--- config.mk ---
export PLATFORM = ihp-sg13g2
export DESIGN_NAME = serial_word_queue
export DESIGN_NICKNAME = d
export VERILOG_FILES = /design/src/rtl/serial_word_queue.sv
export SDC_FILE = /design/constraint.sdc
export NUM_CORES = 1
export LEC_CHECK = 0
export ABC_AREA = 1
export BUFFER_PORTS_ARGS = -buffer_cell sg13g2_buf_2
export CAP_MARGIN = 10
export CORE_MARGIN = 20
export CORE_UTILIZATION = 55
export DETAILED_ROUTE_END_ITERATION = 16
export PLACE_DENSITY = 0.87
export SLEW_MARGIN = 10
export SYNTH_ARGS = -nofsm -noshare
export SYNTH_HDL_FRONTEND = slang
export SYNTH_SLANG_ARGS = --single-unit
--- constraint.sdc ---
create_clock -name clock_1MHz -period 1.8 [get_ports clock_1MHz]
set_clock_uncertainty 0.05 [all_clocks]
set_input_delay 0 -clock clock_1MHz [delete_from_list [all_inputs] [get_ports clock_1MHz]]
set_output_delay 0 -clock clock_1MHz [all_outputs]
set_load 0.01 [all_outputs]
--- src/rtl/serial_word_queue.sv ---
// serial_word_queue: bit-serial receiver that assembles WIDTH-bit words and
// queues them in a DEPTH-entry circular FIFO. Strobes are edge-detected so
// slow, multi-cycle strobes count once.
module serial_word_queue #(
  parameter int WIDTH     = 8,
  parameter int DEPTH     = 8,
  parameter bit LSB_FIRST = 1'b1,
  parameter bit AUTO_ENQ  = 1'b0
) (
  input  logic                       clock_1MHz,
  input  logic                       rst,
  input  logic                       data_in,
  input  logic                       write_in,
  input  logic                       enqueue_in,
  input  logic                       dequeue_in,
  output logic                       status_out,
  output logic [WIDTH-1:0]           data_out,
  output logic [$clog2(DEPTH+1)-1:0] count_out,
  output logic                       full_out,
  output logic                       empty_out,
  output logic                       overflow_out,
  output logic                       underflow_out
);
  localparam int CW = $clog2(DEPTH+1);
  localparam int AW = $clog2(DEPTH);
  localparam int BW = $clog2(WIDTH);

  typedef enum logic [1:0] {INIT, RECV, HOLD} state_t;
  state_t state, next_state;

  logic             write_q, enq_q, deq_q;
  logic             write_evt, enq_evt, deq_evt;
  logic [BW-1:0]    bit_cnt, pos;
  logic [WIDTH-1:0] shreg;
  logic [WIDTH-1:0] mem [DEPTH];
  logic [AW-1:0]    wr_ptr, rd_ptr;
  logic [CW-1:0]    count;
  logic             full, empty;
  logic             capture, last_bit, push_req, push, pop, ovf;

  assign write_evt = write_in & ~write_q;
  assign enq_evt   = enqueue_in & ~enq_q;
  assign deq_evt   = dequeue_in & ~deq_q;

  assign full     = (count == CW'(DEPTH));
  assign empty    = (count == '0);
  // A pop in the same cycle frees a slot, so a push against a full FIFO may proceed.
  assign pop      = deq_evt & ~empty;
  assign last_bit = (bit_cnt == BW'(WIDTH-1));
  assign pos      = LSB_FIRST ? bit_cnt : (BW'(WIDTH-1) - bit_cnt);
  assign push_req = AUTO_ENQ ? 1'b1 : enq_evt;

  assign status_out = (state == RECV);
  assign count_out  = count;
  assign full_out   = full;
  assign empty_out  = empty;

  // Strobe history for rising-edge detection.
  always_ff @(posedge clock_1MHz or posedge rst) begin
    if (rst) begin
      write_q <= 1'b0;
      enq_q   <= 1'b0;
      deq_q   <= 1'b0;
    end else begin
      write_q <= write_in;
      enq_q   <= enqueue_in;
      deq_q   <= dequeue_in;
    end
  end

  // Receiver state register.
  always_ff @(posedge clock_1MHz or posedge rst) begin
    if (rst) state <= INIT;
    else     state <= next_state;
  end

  // Receiver next-state and push/overflow decisions.
  always_comb begin
    next_state = state;
    capture    = 1'b0;
    push       = 1'b0;
    ovf        = 1'b0;
    case (state)
      INIT: next_state = RECV;
      RECV: begin
        if (write_evt) begin
          capture = 1'b1;
          if (last_bit) next_state = HOLD;
        end
      end
      HOLD: begin
        if (push_req) begin
          if (!full || pop) begin
            push       = 1'b1;
            next_state = RECV;
          end else begin
            ovf = ~AUTO_ENQ;
          end
        end
      end
      default: next_state = INIT;
    endcase
  end

  // Bit assembly: place each captured bit and advance the bit counter.
  always_ff @(posedge clock_1MHz or posedge rst) begin
    if (rst) begin
      bit_cnt <= '0;
      shreg   <= '0;
    end else if (capture) begin
      shreg[pos] <= data_in;
      bit_cnt    <= last_bit ? '0 : bit_cnt + BW'(1);
    end
  end

  // FIFO storage; contents need no reset since count guards reads.
  always_ff @(posedge clock_1MHz) begin
    if (push) mem[wr_ptr] <= shreg;
  end

  // FIFO pointers, occupancy, popped word and error pulses.
  always_ff @(posedge clock_1MHz or posedge rst) begin
    if (rst) begin
      wr_ptr        <= '0;
      rd_ptr        <= '0;
      count         <= '0;
      data_out      <= '0;
      overflow_out  <= 1'b0;
      underflow_out <= 1'b0;
    end else begin
      if (push) wr_ptr <= wr_ptr + AW'(1);
      if (pop) begin
        rd_ptr   <= rd_ptr + AW'(1);
        data_out <= mem[rd_ptr];
      end
      case ({push, pop})
        2'b10:   count <= count + CW'(1);
        2'b01:   count <= count - CW'(1);
        default: count <= count;
      endcase
      overflow_out  <= ovf;
      underflow_out <= deq_evt & empty;
    end
  end
endmodule

--- ihp-sg13g2_excerpts/config.mk ---
# From ihp-sg13g2/config.mk (excerpt)
# A value set with ?= is a default, which the design's own settings replace.
export DONT_USE_CELLS += \
sg13g2_lgcp_1 \
sg13g2_sighold \
sg13g2_slgcp_1 \
sg13g2_dfrbp_2
export MIN_ROUTING_LAYER    ?= Metal2
export MAX_ROUTING_LAYER    ?= Metal5
--- ihp-sg13g2_excerpts/tech.lef ---
# From ihp-sg13g2/lef/sg13g2_tech.lef (excerpt)
LAYER Metal2
  TYPE ROUTING ;
  DIRECTION VERTICAL ;
  PITCH 0.48 ;
  WIDTH 0.20 ;
END Metal2
LAYER Metal3
  TYPE ROUTING ;
  DIRECTION HORIZONTAL ;
  PITCH 0.42 ;
  WIDTH 0.20 ;
END Metal3
LAYER Metal4
  TYPE ROUTING ;
  DIRECTION VERTICAL ;
  PITCH 0.48 ;
  WIDTH 0.20 ;
END Metal4
LAYER Metal5
  TYPE ROUTING ;
  DIRECTION HORIZONTAL ;
  PITCH 0.42 ;
  WIDTH 0.20 ;
END Metal5
# From ihp-sg13g2/lef/sg13g2_stdcell.lef (excerpt)
SITE CoreSite
  CLASS CORE ;
  SIZE 0.48 BY 3.78 ;
END CoreSite
--- ihp-sg13g2_excerpts/setRC.tcl ---
# From ihp-sg13g2/setRC.tcl (excerpt)
# kohm/um and pF/um, for estimates until the routed wires are extracted.
set_layer_rc -layer Metal2 -resistance 2.53519E-03 -capacitance 1.69121E-04
set_layer_rc -layer Metal3 -resistance 1.54329E-03 -capacitance 1.82832E-04
set_layer_rc -layer Metal4 -resistance 6.31424E-04 -capacitance 1.66454E-04
set_layer_rc -layer Metal5 -resistance 6.84051E-04 -capacitance 8.57431E-05
set_wire_rc -signal -resistance 2.07259E-03 -capacitance 1.73072E-04
set_wire_rc -clock -resistance 2.48603E-03 -capacitance 1.44812E-04
--- ihp-sg13g2_excerpts/cells.lib ---
/* Parts of the Liberty data used for synthesis and timing (excerpt, values as in the source). It
   holds, for a selection of cell families, the type with the most instances after synthesis of the
   first run. It also covers part of the worst setup path after layout of the first run. Delay
   tables are given for some arcs of that path. Everything else is left out. */
/* ihp-sg13g2/lib/sg13g2_stdcell_typ_1p20V_25C.lib */
library (sg13g2_stdcell_typ_1p20V_25C) {
  delay_model : table_lookup;
  capacitive_load_unit (1,pf);
  leakage_power_unit : "1pW";
  time_unit : "1ns";
  voltage_unit : "1V";
  nom_temperature : 25;
  nom_voltage : 1.2;
  operating_conditions (sg13g2_stdcell_typ_1p20V_25C) {
    process : 1;
    temperature : 25;
    voltage : 1.2;
  }
  lu_table_template (TIMING_DELAY_7x7ds1) {
    variable_1 : input_net_transition;
    variable_2 : total_output_net_capacitance;
  }
  cell (sg13g2_a21oi_1) {
    area : 9.072;
    cell_leakage_power : 114.477;
    pin (Y) {
      direction : "output";
      function : "!((A1*A2)+B1)";
      max_capacitance : 0.3;
    }
    pin (A1) {
      direction : "input";
      capacitance : 0.00301392;
    }
    pin (A2) {
      direction : "input";
      capacitance : 0.00304949;
    }
    pin (B1) {
      direction : "input";
      capacitance : 0.00287829;
    }
  }
  cell (sg13g2_dfrbpq_1) {
    area : 48.9888;
    cell_leakage_power : 510.516;
    pin (Q) {
      direction : "output";
      function : "IQ";
      max_capacitance : 0.3;
      timing () {
        related_pin : "CLK";
        timing_sense : non_unate;
        timing_type : rising_edge;
        cell_rise (TIMING_DELAY_7x7ds1) {
          index_1 ("0.0186, 0.0966, 0.174, 0.3294, 0.6408, 1.263, 2.5074");
          index_2 ("0.001, 0.0234, 0.039, 0.0648, 0.108, 0.18, 0.3");
          values ( \
            "0.156312, 0.221556, 0.264872, 0.336742, 0.456284, 0.655461, 0.98727", \
            "0.193883, 0.259702, 0.303134, 0.374646, 0.494267, 0.693571, 1.02603", \
            "0.219552, 0.28525, 0.328671, 0.400172, 0.519756, 0.718981, 1.05283", \
            "0.258003, 0.323679, 0.367198, 0.438686, 0.558207, 0.75734, 1.0894", \
            "0.313349, 0.378983, 0.422406, 0.494019, 0.613563, 0.812697, 1.14462", \
            "0.389671, 0.455303, 0.498808, 0.570266, 0.689911, 0.889149, 1.22102", \
            "0.492522, 0.55849, 0.601935, 0.673454, 0.793027, 0.992345, 1.32417" \
          );
        }
      }
    }
    pin (CLK) {
      direction : "input";
      capacitance : 0.00276968;
    }
    pin (D) {
      direction : "input";
      capacitance : 0.00141962;
    }
    pin (RESET_B) {
      direction : "input";
      capacitance : 0.00508666;
    }
    ff (IQ,IQN) {
      clear : "RESET_B'";
      clocked_on : "CLK";
      next_state : "D";
    }
  }
  cell (sg13g2_inv_1) {
    area : 5.4432;
    cell_leakage_power : 63.0032;
    pin (Y) {
      direction : "output";
      function : "!(A)";
      max_capacitance : 0.3;
    }
    pin (A) {
      direction : "input";
      capacitance : 0.00286745;
    }
  }
  cell (sg13g2_nand2_1) {
    area : 7.2576;
    cell_leakage_power : 81.2456;
    pin (Y) {
      direction : "output";
      function : "!(A*B)";
      max_capacitance : 0.3;
    }
    pin (A) {
      direction : "input";
      capacitance : 0.00288593;
    }
    pin (B) {
      direction : "input";
      capacitance : 0.00297812;
    }
  }
  cell (sg13g2_nand2b_2) {
    area : 14.5152;
    pin (Y) {
      direction : "output";
      function : "!(!A_N*B)";
      max_capacitance : 0.6;
      timing () {
        related_pin : "B";
        timing_sense : negative_unate;
        timing_type : combinational;
        cell_fall (TIMING_DELAY_7x7ds1) {
          index_1 ("0.0186, 0.0966, 0.174, 0.3294, 0.6408, 1.263, 2.5074");
          index_2 ("0.001, 0.0468, 0.078, 0.1296, 0.216, 0.36, 0.6");
          values ( \
            "0.0274965, 0.129096, 0.195818, 0.305778, 0.489816, 0.795967, 1.30659", \
            "0.0485484, 0.170376, 0.237851, 0.348011, 0.532262, 0.838785, 1.34963", \
            "0.0602434, 0.206255, 0.277839, 0.389677, 0.573805, 0.880281, 1.39175", \
            "0.0761152, 0.262702, 0.346226, 0.467526, 0.655995, 0.963397, 1.47363", \
            "0.099079, 0.347005, 0.453088, 0.598841, 0.810331, 1.13004, 1.64208", \
            "0.131598, 0.468002, 0.607383, 0.796731, 1.05601, 1.42521, 1.97253", \
            "0.178514, 0.631787, 0.824381, 1.07649, 1.41881, 1.88333, 2.53376" \
          );
        }
      }
    }
    pin (A_N) {
      direction : "input";
      capacitance : 0.00219968;
    }
    pin (B) {
      direction : "input";
      capacitance : 0.00561566;
    }
  }
  cell (sg13g2_nor2_1) {
    area : 7.2576;
    pin (Y) {
      direction : "output";
      function : "!(A+B)";
      max_capacitance : 0.3;
      timing () {
        related_pin : "B";
        timing_sense : negative_unate;
        timing_type : combinational;
        cell_fall (TIMING_DELAY_7x7ds1) {
          index_1 ("0.0186, 0.0966, 0.174, 0.3294, 0.6408, 1.263, 2.5074");
          index_2 ("0.001, 0.0234, 0.039, 0.0648, 0.108, 0.18, 0.3");
          values ( \
            "0.0219387, 0.0737406, 0.108211, 0.165142, 0.260506, 0.419373, 0.68405", \
            "0.0431965, 0.119781, 0.157191, 0.215366, 0.310773, 0.469518, 0.734276", \
            "0.0545436, 0.154157, 0.198188, 0.261703, 0.359724, 0.518755, 0.783124", \
            "0.0688692, 0.205559, 0.262306, 0.339533, 0.449556, 0.615191, 0.880689", \
            "0.0873237, 0.280785, 0.358076, 0.459941, 0.597672, 0.790102, 1.0737", \
            "0.10902, 0.384406, 0.495475, 0.63532, 0.822689, 1.06863, 1.40788", \
            "0.131103, 0.515321, 0.67762, 0.882984, 1.14255, 1.48329, 1.92656" \
          );
        }
      }
    }
    pin (A) {
      direction : "input";
      capacitance : 0.00304068;
    }
    pin (B) {
      direction : "input";
      capacitance : 0.00291906;
    }
  }
  cell (sg13g2_o21ai_1) {
    area : 9.072;
    cell_leakage_power : 126.64;
    pin (Y) {
      direction : "output";
      function : "!((A1+A2)*B1)";
      max_capacitance : 0.3;
    }
    pin (A1) {
      direction : "input";
      capacitance : 0.00337155;
    }
    pin (A2) {
      direction : "input";
      capacitance : 0.0033406;
    }
    pin (B1) {
      direction : "input";
      capacitance : 0.00320963;
    }
  }
}
Word level (Yosys, flattened, before mapping)

Memories as Yosys holds them, arrays and structs flattened. A register that Yosys moved wholly into a read port is not among the register bits.
Index checks and enable logic that the tools add are counted.

Register bits: 28
RAM bits: 64
Bits of input ports: 6
Output and inout port bits: 17
Word-level logic and storage cells: 65
Memories: 1

Memory list:

| memory | depth | bits a word | rd ports | clocked after memory_dff | wr ports | line | RTL |
|---|---|---|---|---|---|---|---|
| mem    | 8     | 8           | 1        | 1                        | 1        | 35   | `logic [WIDTH-1:0] mem [DEPTH];` |

Add/subtract/negate cells: 5
Magnitude comparators: 2
Eq/ne operators: 10
Mux-type cells: 20
Bitwise operators: 9
Reduce and logical (&&, ||, !) cells: 7

Operators by type and width:

| kind                  | count |
|---|---|
| $mux W1               | 11 |
| $add A3 B1 Y3 const B | 3 |
| $bwmux W8             | 1 |
| $mux W2               | 4 |
| $pmux W4 S2           | 1 |
| $pmux W2 S3           | 1 |
| $and A1 B1 Y1         | 5 |
| $add A4 B1 Y4 const B | 1 |
| $eq A2 B1 Y1 const B  | 2 |
| $eq A2 B2 Y1 const B  | 2 |
| $eq A4 B4 Y1 const B  | 1 |
| $logic_not A4 Y1      | 1 |
| $lt A3 B4 Y1 const B  | 1 |
| $ne A2 B1 Y1 const B  | 2 |
| $ne A2 B2 Y1 const B  | 2 |
| $not A1 Y1            | 4 |
| $reduce_and A4 Y1     | 1 |
| $sub A4 B1 Y4 const B | 1 |
| $demux W1 S3          | 1 |
| $eq A3 B3 Y1 const B  | 1 |
| $ge A3 B1 Y1 const B  | 1 |
| $mux W3               | 1 |
| $logic_not A2 Y1      | 1 |
| $reduce_bool A2 Y1    | 1 |
| 3 further kinds       | 3 |

Longest topological paths before layout

Gate-level depths: netlist of the first run.

Depth after elaboration: 9
Mapped depth: 12
Gate-level depth less buffers: 11

Worst setup path before layout of the first run

Ideal clock, no wire load.

Kind: register to register
Start point: register count[0] (netlist: count_out[0])
End point: memory mem[3][6]
Setup time: 128 ps
Data arrival time: 1,032 ps
Required time: 1,622 ps
Slack: 590 ps
Cell stages (with the launch flop): 11
Path buffers: 1
Clock period less this slack: 1,210 ps
Cell sequence: dfrbpq_1 > nor4_2 > nand2_2 > nand2_2 > inv_4 > nand2_2 > nor2_2 > nand2_2 > buf_4 > nand2_1 > o21ai_1

Elaborated cells on any way between the ends: 11
Those cells by class: eq/ne: 1; mux: 5; bitwise: 2; reduce/logical: 3

RTL lines:

| element                       | line | RTL |
|---|---|---|
| start, declared               | 37   | `logic [CW-1:0] count;` |
| start signal, assigned        | 137  | `2'b10: count <= count + CW'(1);` |
| start signal, assigned        | 138  | `2'b01: count <= count - CW'(1);` |
| start signal, assigned        | 139  | `default: count <= count;` |
| $eq A4 B4 Y1                  | 45   | `assign full = (count == CW'(DEPTH));` |
| net full_out                  | 19   | `output logic full_out,` |
| $logic_not A1 Y1              | 93   | `if (!full \|\| pop) begin` |
| $logic_or A1 B1 Y1            | 93   |  |
| $mux W1                       | 93   |  |
| $mux W1                       | 92   | `if (push_req) begin` |
| $mux W1                       | 83   | `case (state)` |
| $mux W1                       | 118  | `if (push) mem[wr_ptr] <= shreg;` |
| $mux W1 (implied by the code) | 118  |  |
| end, declared                 | 35   |  |

The timed path passes the listed nets, and every way through them passes these cells.

Worst setup path in the final report of the first run

Start point: register count[0] (netlist: count_out[0])
End point: memory mem[0][0]

Word-level cells in the longest chain between the ends: 9
Elaborated cells on any way between the ends: 11
Those cells by class: eq/ne: 1; mux: 5; bitwise: 2; reduce/logical: 3

RTL lines:

| element                           | line | RTL |
|---|---|---|
| $logic_not A4 Y1                  | 46   | `assign empty = (count == '0);` |
| $not A1 Y1                        | 48   | `assign pop = deq_evt & ~empty;` |
| $and A1 B1 Y1                     | 48   |  |
| $logic_or A1 B1 Y1 (*)            | 93   |  |
| $mux W1 (*)                       | 93   |  |
| $mux W1 (*)                       | 92   |  |
| $mux W1 (*)                       | 83   |  |
| $mux W1 (*)                       | 118  |  |
| $mux W1 (implied by the code) (*) | 118  |  |

Every way passes the cells marked *; elsewhere a longest branch is shown, timed or not.

Cells and area after synthesis of the first run, for the excerpt's cell types

Instances and area:

| cell             | count | area of all instances (um^2) |
|---|---|---|
| dfrbpq_1         | 100   | 4,898.9 |
| o21ai_1          | 71    | 644.1 |
| nand2_1          | 65    | 471.7 |
| a21oi_1          | 54    | 489.9 |
| inv_1            | 53    | 288.5 |
| nor2_1           | 37    | 268.5 |
| nand2b_2         | 2     | 29.0 |
| other types (21) | 111   | 1,320.7 |
| total            | 493   | 8,411.4 |

Slew, load and delay along the final worst setup path of the first run

Extracted parasitics: loads include the wires, and delays are computed at the effective capacitance, not at the whole load.

Kind: register to register
Clock arrival at the launching flip-flop: 0.3478 ns

Arcs:

| cell     | arc    | transitions | wire delay to the input (ns) | input transition (ns) | fanout | load (pF) | arc delay (ns) | arrival at the output (ns) |
|---|---|---|---|---|---|---|---|---|
| dfrbpq_1 | CLK->Q | rise->rise  | 0.0000                       | 0.0377                | 7      | 0.0406    | 0.2783         | 0.6260 |
| nor4_2   | A->Y   | rise->fall  | 0.0008                       | 0.1696                | 2      | 0.0132    | 0.1040         | 0.7308 |
| nand2_2  | A->Y   | fall->rise  | 0.0002                       | 0.0678                | 3      | 0.0142    | 0.0556         | 0.7866 |
| nand2_2  | A->Y   | rise->fall  | 0.0001                       | 0.0500                | 2      | 0.0181    | 0.0767         | 0.8634 |
| inv_4    | A->Y   | fall->rise  | 0.0001                       | 0.0676                | 3      | 0.0218    | 0.0448         | 0.9084 |
| nand2b_2 | B->Y   | rise->fall  | 0.0002                       | 0.0367                | 4      | 0.0284    | 0.0959         | 1.0045 |
| nor3_2   | C->Y   | fall->rise  | 0.0001                       | 0.0962                | 6      | 0.0345    | 0.2251         | 1.2297 |
| buf_1    | A->X   | rise->rise  | 0.0009                       | 0.2470                | 8      | 0.0398    | 0.2314         | 1.4620 |
| nor2_1   | B->Y   | rise->fall  | 0.0004                       | 0.1682                | 1      | 0.0054    | 0.0729         | 1.5352 |
| a21oi_1  | B1->Y  | fall->rise  | 0.0000                       | 0.0495                | 1      | 0.0029    | 0.0665         | 1.6018 |

Data arrival time: 1.6018 ns
Required time: 1.9648 ns
Slack: 0.3629 ns

==> impl_metrics.env, run 1 <==
export IMPL_worst_path_max_delay_cell="dfrbpq_1"
export IMPL_route_metal4_wl_um=953
export IMPL_yosysWarnings=1
export IMPL_slowest_delay_ns=0.28
export IMPL_tap_cells=0
export IMPL_synth_area_top_cells="dfrbpq_1 (58%), o21ai_1 (7.7%), a21oi_1 (5.8%)"
export IMPL_clk_path_buf_depth=2
export IMPL_top_layer_used="Metal5"
export IMPL_cp_end_kind="register"
export IMPL_first_pass_iters=4
export IMPL_placeableCoreArea_um2=14900
export IMPL_netlist_instances=493
export IMPL_fp_dieH_um=164
export IMPL_grt_pass1_wl_um=23800
export IMPL_synth_top_cells_by_count="dfrbpq_1 (100), o21ai_1 (71), nand2_1 (65)"
export IMPL_yosys_cell_count_top_type="dfrbpq_1"
export IMPL_min_period_ns=1.44
export IMPL_cpMostUsedCell="nand2_2"
export IMPL_status="finished, violations left"
export IMPL_worst_hold_path_type="primary input to register"
export IMPL_initial_core_util_pct=56.4
export IMPL_grt_ovfl_total=0
export IMPL_synth_seq_cells=100
export IMPL_relSlewSlack_pct=90.0
export IMPL_grt_pass1_vias=3679
export IMPL_fp_dieW_um=164
export IMPL_place_gp_congestion=0.453
export IMPL_worstSetupStartpointType="register"
export IMPL_vias=3742
export IMPL_syn_area_um2=8410
export IMPL_routed_wirelength_um=14800
export IMPL_fillerInstances=684
export IMPL_yosysTopAreaCell="dfrbpq_1"
export IMPL_cp_max_fo=8
export IMPL_p_leak_nw=394
export IMPL_setup_tns_final_ns=0
export IMPL_syn_area_per_cell_um2=17.1
export IMPL_rsz0062_at_grt="no"
export IMPL_clock_latency_ns=0.35
export IMPL_antenna_left=0
export IMPL_drv_fanout=1
export IMPL_dp_hpwl_um=11200
export IMPL_peakVddDrop_mv=7.11
export IMPL_cts_htree_levels=4
export IMPL_antenna_cells=0
export IMPL_p_total_mw=6.19
export IMPL_nets=623
export IMPL_cts_tree="built"
export IMPL_netlist_area_leader_share_pct=58.2
export IMPL_setup_viol=0
export IMPL_worstPathArrival_ns=1.60
export IMPL_die_area_um2=26800
export IMPL_drt_iter0_markers=194
export IMPL_hold_violations=0
export IMPL_vias_per_cell=5.97
export IMPL_grt_max_degree=17
export IMPL_metal2Wirelength_um=7900
export IMPL_wl_metal3_um=5890
export IMPL_clock_sinks=100
export IMPL_synth_seq_area_share_pct=58.2
export IMPL_placement_rows=32
export IMPL_portBuffers=22
export IMPL_fmax_mhz=696
export IMPL_crit_chain="nor4_2 > nand2_2 > nand2_2 > inv_4 > nand2b_2 > nor3_2 > buf_1 > nor2_1 > a21oi_1"
export IMPL_cts_inserted_buffers=17
export IMPL_num_io_pins=23
export IMPL_area_growth_pct=14.1
export IMPL_crit_type="register to register"
export IMPL_worst_pin_slew_ns=0.251
export IMPL_slew_viol_final=0
export IMPL_routedWlPerCell_um=23.5
export IMPL_cts_root_buf="buf_4"
export IMPL_layout_drive_gt1_share_pct=12.4
export IMPL_dominantRegCellSynth="dfrbpq_1"
export IMPL_clk_pin_slew_worst_paths_ns=0.04
export IMPL_power_density_nw_per_um2=645
export IMPL_grt_use_total_pct=7.85
export IMPL_violations="fanout limit"
export IMPL_synthDistinctLibCells=28
export IMPL_postCtsSetupBuffers=0
export IMPL_grt_antenna_before_repair=0
export IMPL_required_ns=1.96
export IMPL_drc_errors=0
export IMPL_cap_violations=0
export IMPL_fin_crit_sh_pct=79.8
worst max-delay path, delay by kind of cell, from the launching register on:
kind            cells  cell delay (ns)
simple gates        6             0.64
flops               1             0.28
buf+inv             2             0.27
compound gates      1             0.07
report_power, final:
part           switching (mW)  internal (mW)
combinational           0.834          0.434
sequential              0.224           3.45
clock                   0.557          0.692
total                    1.61           4.58
metrics by stage:
stage / setup WS, ns / instances / utilization (%) / hold WS [ns] / area, µm²
finish: 0.363 / 627 / 64.3 / 0.0707 / 9600
global placement: 0.477 / 593 / 60.7 / 0.0475 / 9060
detailed placement: 0.404 / 593 / 60.7 / 0.0496 / 9060
global route: 0.247 / 627 / 64.3 / 0.0512 / 9600
floorplan: 0.590 / 556 / - / -0.0178 / 8870
CTS: 0.371 / 627 / 64.3 / 0.0659 / 9600
final cells by class:
| class | instances | area, µm² | area share, % |
|---|---|---|---|
| flip-flops and latches | 100 | 4900 | 51.0 |
| multi-input cells | 315 | 2920 | 30.4 |
| repair buffers | 62 | 535 | 5.58 |
| tie cells | 64 | 464 | 4.84 |
| clock buffers | 17 | 392 | 4.08 |
| inverters | 57 | 321 | 3.35 |
| clock inverters | 12 | 65.3 | 0.681 |
cells by family after synthesis:
| logic type | synth area share [%] |
|---|---|
| AO/OA/AOI/OAI | 16.1 |
| XOR/XNOR | 2.07 |
| buffers and inverters | 6.95 |
| flip-flops | 58.2 |
| multiplexers | 0.216 |
| other | 0.0863 |
| AND/OR/NAND/NOR | 16.4 |
registers in the layout, summed over array words and instances, names as in the netlist:
| signal | count |
|---|---|
| state | 2 |
| rd_ptr | 3 |
| overflow_out | 1 |
| shreg | 8 |
| data_out | 8 |
| underflow_out | 1 |
| wr_ptr | 3 |
| write_q | 1 |
| enq_q | 1 |
| count_out | 4 |
| bit_cnt | 3 |
| mem | 64 |
| deq_q | 1 |
repair_timing:
action                                 4_1_cts  5_1_grt
gates resized for setup                      0        0
hold buffers                                 5        0
endpoints found under the hold margin       25        0
final timing paths:
check	end	slack, ns	start	cells past startpoint
worst max-delay path	mem[0][0]	0.36	count_out[0]	9
worst min-delay path	write_q	0.07	write_in	2
worst max register to register	mem[0][0]	0.36	count_out[0]	9
worst min register to register	data_out[0]	0.24	data_out[0]	2
max in group asynchronous	shreg[6]	0.85	rst	5
min in group asynchronous	wr_ptr[0]	0.29	rst	3
cell usage in the layout, fill, tap and decap left out:
cell type	instances
buf_8	16
mux2_1	1
xor2_1	1
nand2b_2	2
buf_2	22
inv_1	65
o21ai_1	71
dlygate4sd3_1	5
nor3_2	6
nor2b_1	2
nor2_2	10
inv_2	3
nand2b_1	2
nand4_1	2
nand2_2	7
a21oi_2	9
dfrbpq_1	100
nand2_1	65
tiehi	64
nor2_1	37
nand3_1	27
buf_4	1
xnor2_1	11
a22oi_1	4
a21oi_1	54
a221oi_1	3
buf_1	35
nor4_2	1
inv_4	1
layer usage:
layer   track usage [%]  vias up
Metal1                -     1908
Metal2             21.6     1683
Metal3             10.7      149
Metal4            0.533        2
Metal5                0        -
Note: power is estimated with default switching activity, not from simulation.
==> run 2: changes to the inputs <==
Settings changed: CORE_UTILIZATION 55 to 54, PLACE_DENSITY 0.87 to 0.89.
Clock period 1.8 ns to 1.2 ns, I/O delays scaled along.
==> run 2 against run 1 <==
The flow finishes with violations (fanout limit, setup timing). Sequential power rose by 51%. Worst setup slack got worse by 0.54 ns. Core utilization rose by 6.2 points. Largest power group unchanged. Cell count rose by 7.7%. Via count rose by 20%. Combinational power rose by 91%. Total power rose by 60%. Non-clock buffer count rose by 48. Highest routed layer unchanged.
==> impl_metrics.env, run 2 (same netlist as run 1, synthesis figures left out) <==
export IMPL_status="finished, violations left"
export IMPL_violations="fanout limit, setup timing"
export IMPL_peakVddDrop_mv=13.5
export IMPL_relSlewSlack_pct=91.2
export IMPL_routed_wirelength_um=19800
export IMPL_grt_pass1_vias=3935
export IMPL_fillerInstances=579
export IMPL_first_pass_iters=6
export IMPL_cp_end_kind="register"
export IMPL_cts_inserted_buffers=17
export IMPL_layout_drive_gt1_share_pct=27.0
export IMPL_fp_dieW_um=165
export IMPL_grt_ovfl_total=0
export IMPL_grt_antenna_before_repair=0
export IMPL_cts_root_buf="buf_4"
export IMPL_area_growth_pct=26.1
export IMPL_crit_start="count_out[3]"
export IMPL_worst_pin_slew_ns=0.222
export IMPL_r2r_end="count_out[2]"
export IMPL_place_gp_congestion=0.453
export IMPL_r2r_cells=10
export IMPL_cts_htree_levels=4
export IMPL_vias_per_cell=6.68
export IMPL_antenna_left=0
export IMPL_final_area_um2=10600
export IMPL_placement_rows=32
export IMPL_crit_path_end="count_out[2]"
export IMPL_die_area_um2=27200
export IMPL_largest_register="mem"
export IMPL_drv_fanout=1
export IMPL_cap_violations=0
export IMPL_place_detailed_instances=608
export IMPL_antenna_cells=0
export IMPL_rsz0062_at_grt="yes"
export IMPL_cts_tree="built"
export IMPL_p_leak_nw=372
export IMPL_drc_errors=0
export IMPL_required_ns=1.37
export IMPL_portBuffers=22
export IMPL_ff2ff_setup_slack_ns=-0.18
export IMPL_clk_path_buf_depth=2
export IMPL_num_io_pins=23
export IMPL_fin_crit_sh_pct=115
export IMPL_worstSetupStartpointType="register"
export IMPL_nets=671
export IMPL_min_period_ns=1.38
export IMPL_initial_core_util_pct=55.9
export IMPL_fp_dieH_um=165
export IMPL_power_density_nw_per_um2=933
export IMPL_grt_max_degree=17
export IMPL_hold_violations=0
export IMPL_timing_rr_start="count_out[3]"
export IMPL_worst_hold_path_type="primary input to register"
export IMPL_setup_viol=72
export IMPL_largest_reg_flops=64
export IMPL_grt_use_total_pct=8.42
export IMPL_routedWlPerCell_um=29.3
export IMPL_final_common_cell="dfrbpq_1"
export IMPL_drt_iter0_markers=471
export IMPL_layout_setup_ws_ns=-0.181
export IMPL_reg_largest_list="mem x64, data_out x8, shreg x8"
export IMPL_grt_pass1_wl_um=25900
export IMPL_clk_pin_slew_worst_paths_ns=0.04
export IMPL_hold_ws_ns=0.0738
export IMPL_final_cell_mix="dfrbpq_1 (95), o21ai_1 (71), tiehi (64)"
export IMPL_placeableCoreArea_um2=15000
export IMPL_crit_type="register to register"
export IMPL_instances_no_fill=675
export IMPL_vias=4507
export IMPL_clock_sinks=100
export IMPL_worstPathArrival_ns=1.55
export IMPL_cp_max_fo=7
export IMPL_seqCellArea_um2=4910
export IMPL_postPlaceCellArea_um2=9320
export IMPL_utilization_pct=70.5
export IMPL_tap_cells=0
export IMPL_multi_input_area_um2=3150
export IMPL_clock_latency_ns=0.35
export IMPL_fmax_mhz=724
export IMPL_dp_hpwl_um=11200
export IMPL_slew_viol_final=0
-- run 2: per-stage QoR --
step / power (mW) / setup WS (ns) / TNS [ns]
final: 9.89 / -0.181 / -5.11
after global routing: 10.2 / -0.238 / -10.24
after CTS: 9.48 / -0.0250 / -0.0356
after detailed placement: 7.51 / -0.138 / -0.877
after global placement: 7.39 / 0.00626 / 0
after floorplan: 6.72 / 0.000637 / 0
-- run 2: routing by layer --
metal   global-route usage (%)  wire length, µm
Metal2                    23.6             9970
Metal5                       0               82
Metal3                    10.7             7080
Metal4                    1.10             2650
-- run 2: critical path, cell delays in order (launching register included) --
cell and delay, ns:
dfrbpq_2 0.21, inv_2 0.06, nor4_2 0.18, nand2_2 0.09, nand2_2 0.07, inv_4 0.04
buf_1 0.06, buf_1 0.08, a21oi_2 0.19, buf_1 0.13, o21ai_1 0.08
-- run 2: worst min-delay path by stage --
stage	slack, ns	cells after the start	end	startpoint
finish	0.07	2	write_q	write_in
global route	0.05	2	deq_q	dequeue_in
CTS	0.07	2	deq_q	dequeue_in
detailed placement	0.05	1	write_q	write_in
global placement	0.05	1	write_q	write_in
floorplan	-0.02	0	deq_q	dequeue_in
-- run 2: layout make-up --
cell class / instances / area share, %
tie cells: 64 / 4.38
repair buffers: 110 / 12.3
clock inverters: 12 / 0.616
inverters: 57 / 3.10
multi-input cells: 315 / 29.7
clock buffers: 17 / 3.70
flip-flops and latches: 100 / 46.3
-- run 2: report_power, final --
part	switching [mW]	internal (mW)
logic	1.57	0.849
clock network	0.877	1.04
registers	0.361	5.19
-- run 2: repair_timing --
action | in CTS | in global routing
setup buffers | 16 | 22
pin swaps | 14 | 18
endpoints found under the hold margin | 24 | 0
hold buffers | 5 | 0
setup endpoints to repair | 39 | 81
resized for setup | 23 | 77
==> run 3: changes to the inputs <==
Settings changed: ABC_AREA 1 to default.
==> run 3 against run 2 <==
Sequential share of layout area rose by 3.1 points. Largest cell class unchanged. Total power fell by 12%. Critical endpoint is now mem[1][3]. Hold slack improved by 0.016 ns. The run ends with fanout limit unresolved.
==> impl_metrics.env, run 3 <==
export IMPL_p_switching_mw=1.77
export IMPL_vias=2926
export IMPL_dp_hpwl_um=9680
export IMPL_fp_dieH_um=164
export IMPL_place_detailed_instances=451
export IMPL_routed_wirelength_um=13200
export IMPL_p_int_mw=6.97
export IMPL_clock_sinks=100
export IMPL_grt_antenna_before_repair=0
export IMPL_die_area_um2=26900
export IMPL_final_cell_mix="dfrbpq_1 (98), mux2_1 (73), tiehi (64)"
export IMPL_cts_root_buf="buf_4"
export IMPL_largest_reg_flops=64
export IMPL_fin_crit_sh_pct=96.9
export IMPL_timing_rr_start="state[0]"
export IMPL_num_io_pins=23
export IMPL_syn_area_um2=8290
export IMPL_drv_fanout=1
export IMPL_fmax_mhz=860
export IMPL_grt_max_degree=17
export IMPL_area_growth_pct=19.7
export IMPL_placeableCoreArea_um2=14900
export IMPL_clk_path_buf_depth=2
export IMPL_yosys_cell_count_top_type="dfrbpq_1"
export IMPL_rsz0062_at_grt="yes"
export IMPL_tap_cells=0
export IMPL_grt_use_total_pct=6.98
export IMPL_reg_largest_list="mem x64, data_out x8, shreg x8"
export IMPL_syn_area_per_cell_um2=24.3
export IMPL_hold_violations=0
export IMPL_first_pass_iters=5
export IMPL_crit_path_end="mem[1][3]"
export IMPL_violations="fanout limit"
export IMPL_synth_seq_cells=100
export IMPL_crit_start="state[0]"
export IMPL_initial_core_util_pct=55.6
export IMPL_multi_input_area_um2=3180
export IMPL_relSlewSlack_pct=91.0
export IMPL_drt_iter0_markers=109
export IMPL_clk_pin_slew_worst_paths_ns=0.04
export IMPL_worst_pin_slew_ns=0.226
export IMPL_cp_end_kind="register"
export IMPL_p_total_mw=8.74
export IMPL_fp_dieW_um=164
export IMPL_synth_seq_area_share_pct=59.1
export IMPL_dominantRegCellSynth="dfrbpq_1"
export IMPL_peakVddDrop_mv=11.2
export IMPL_required_ns=1.37
export IMPL_synthDistinctLibCells=30
export IMPL_yosysWarnings=1
export IMPL_seqCellArea_um2=4900
export IMPL_portBuffers=22
export IMPL_place_gp_congestion=0.491
export IMPL_synth_top_cells_by_count="dfrbpq_1 (100), mux2_1 (73), nor2_1 (23)"
export IMPL_clockPowerShare_pct=21.2
export IMPL_status="finished, violations left"
export IMPL_cts_tree="built"
export IMPL_grt_pass1_wl_um=20800
export IMPL_utilization_pct=66.5
export IMPL_cp_max_fo=8
export IMPL_cts_htree_levels=4
export IMPL_yosysTopAreaCell="dfrbpq_1"
export IMPL_min_period_ns=1.16
export IMPL_setup_viol=0
export IMPL_p_leak_nw=385
export IMPL_ff2ff_setup_slack_ns=0.04
export IMPL_drc_errors=0
export IMPL_combPwrFrac_pct=20.1
export IMPL_crit_type="register to register"
export IMPL_clock_latency_ns=0.34
export IMPL_antenna_left=0
export IMPL_netlist_area_leader_share_pct=59.1
export IMPL_placement_rows=32
export IMPL_p_sw_share_pct=20.2
export IMPL_antenna_cells=0
export IMPL_holdPathStages=2
export IMPL_grt_pass1_vias=3094
export IMPL_nets=486
export IMPL_power_frac_seq_pct=58.7
export IMPL_fillerInstances=634
export IMPL_worstPathArrival_ns=1.33
export IMPL_slew_viol_final=0
export IMPL_vias_per_cell=5.97
export IMPL_routedWlPerCell_um=27.0
export IMPL_worstSetupStartpointType="register"
export IMPL_synth_area_top_cells="dfrbpq_1 (59%), mux2_1 (16%), mux4_1 (7.4%)"
export IMPL_setup_tns_final_ns=0
export IMPL_power_density_nw_per_um2=881
export IMPL_instances_no_fill=490
export IMPL_cts_inserted_buffers=17
export IMPL_layout_drive_gt1_share_pct=15.5
export IMPL_postPlaceCellArea_um2=9300
export IMPL_r2r_end="mem[1][3]"
export IMPL_final_area_um2=9930
export IMPL_worst_hold_path_type="primary input to register"
export IMPL_largest_register="mem"
export IMPL_netlist_instances=341
export IMPL_r2r_cells=5
export IMPL_cap_violations=0
export IMPL_grt_ovfl_total=0
export IMPL_final_common_cell="dfrbpq_1"
==> run 3: cell types whose count changed in the layout (fill, tap and decap cells not counted), sizes merged, moves of 29 or more <==
cell / before / now
mux2: 1 / 73
buf: 122 / 93
inv: 69 / 18
a21oi: 63 / 19
nand2: 72 / 7
o21ai: 71 / 0
==> run 3: worst min-delay path by stage <==
| stage | startpoint | slack [ns] | endpoint |
|---|---|---|---|
| finish | write_in | 0.09 | write_q |
| global route | write_in | 0.06 | write_q |
| CTS | write_in | 0.06 | write_q |
| detailed placement | write_in | 0.05 | write_q |
| global placement | write_in | 0.05 | write_q |
| floorplan | dequeue_in | -0.02 | deq_q |
==> run 3: worst max-delay path, stage by stage, from the launching register on <==
cell      delay (ns)
dfrbpq_2        0.19
nand2b_1        0.10
nor2_2          0.13
buf_8           0.11
and4_2          0.27
mux2_1          0.19
==> run 3: repair_timing <==
item                                   in CTS  in global routing
setup endpoints to repair                  31                 48
resized for setup                           2                 10
pin swaps                                   2                  3
endpoints found under the hold margin      19                  0
hold buffers                                5                  0
setup buffers                               3                  2
==> run 3: layer usage <==
layer / up-vias / track usage (%) / wire, µm
Metal2: 1311 / 18.2 / 7230
Metal3: 59 / 10.6 / 5590
Metal4: 0 / 0.0686 / 404
Metal1: 1556 / - / -
Metal5: - / 0 / 0
==> run 3: cell families (layout without fill, tap and decap cells) <==
| family | after synthesis | after routing | share of synthesized area [%] |
|---|---|---|---|
| other | 1 | 64 | 0.0875 |
| buffers and inverters | 30 | 116 | 2.71 |
| flip-flops | 100 | 100 | 59.1 |
| XOR/XNOR | 9 | 9 | 1.58 |
| AO/OA/AOI/OAI | 27 | 27 | 3.39 |
| multiplexers | 89 | 89 | 23.3 |
| AND/OR/NAND/NOR | 85 | 85 | 9.84 |
==> run 3: per-stage QoR <==
| stage | hold WS [ns] | setup slack (ns) |
|---|---|---|
| floorplan | -0.0178 | 0.0203 |
| global placement | 0.0470 | 0.0126 |
| detailed placement | 0.0471 | -0.0656 |
| CTS | 0.0648 | 0.00398 |
| global route | 0.0636 | -0.0301 |
| finish | 0.0897 | 0.0367 |
==> run 3: power groups by stage <==
stage                     clock network (mW)  logic, mW  registers, mW
after floorplan                            0       1.28           5.13
after global placement                     0       1.68           5.16
after detailed placement                   0       1.73           5.18
after CTS                               1.89       1.74           5.13
after global routing                    2.02       1.88           5.15
final                                   1.85       1.76           5.13
==> run 3: cell type report <==
class | count | share of cell area [%]
sequential | 100 | 49.4
multi-input combinational | 210 | 32.1
timing repair buffer | 81 | 8.95
tie | 64 | 4.68
clock buffer | 17 | 3.95
clock inverter | 12 | 0.658
inverter | 6 | 0.329
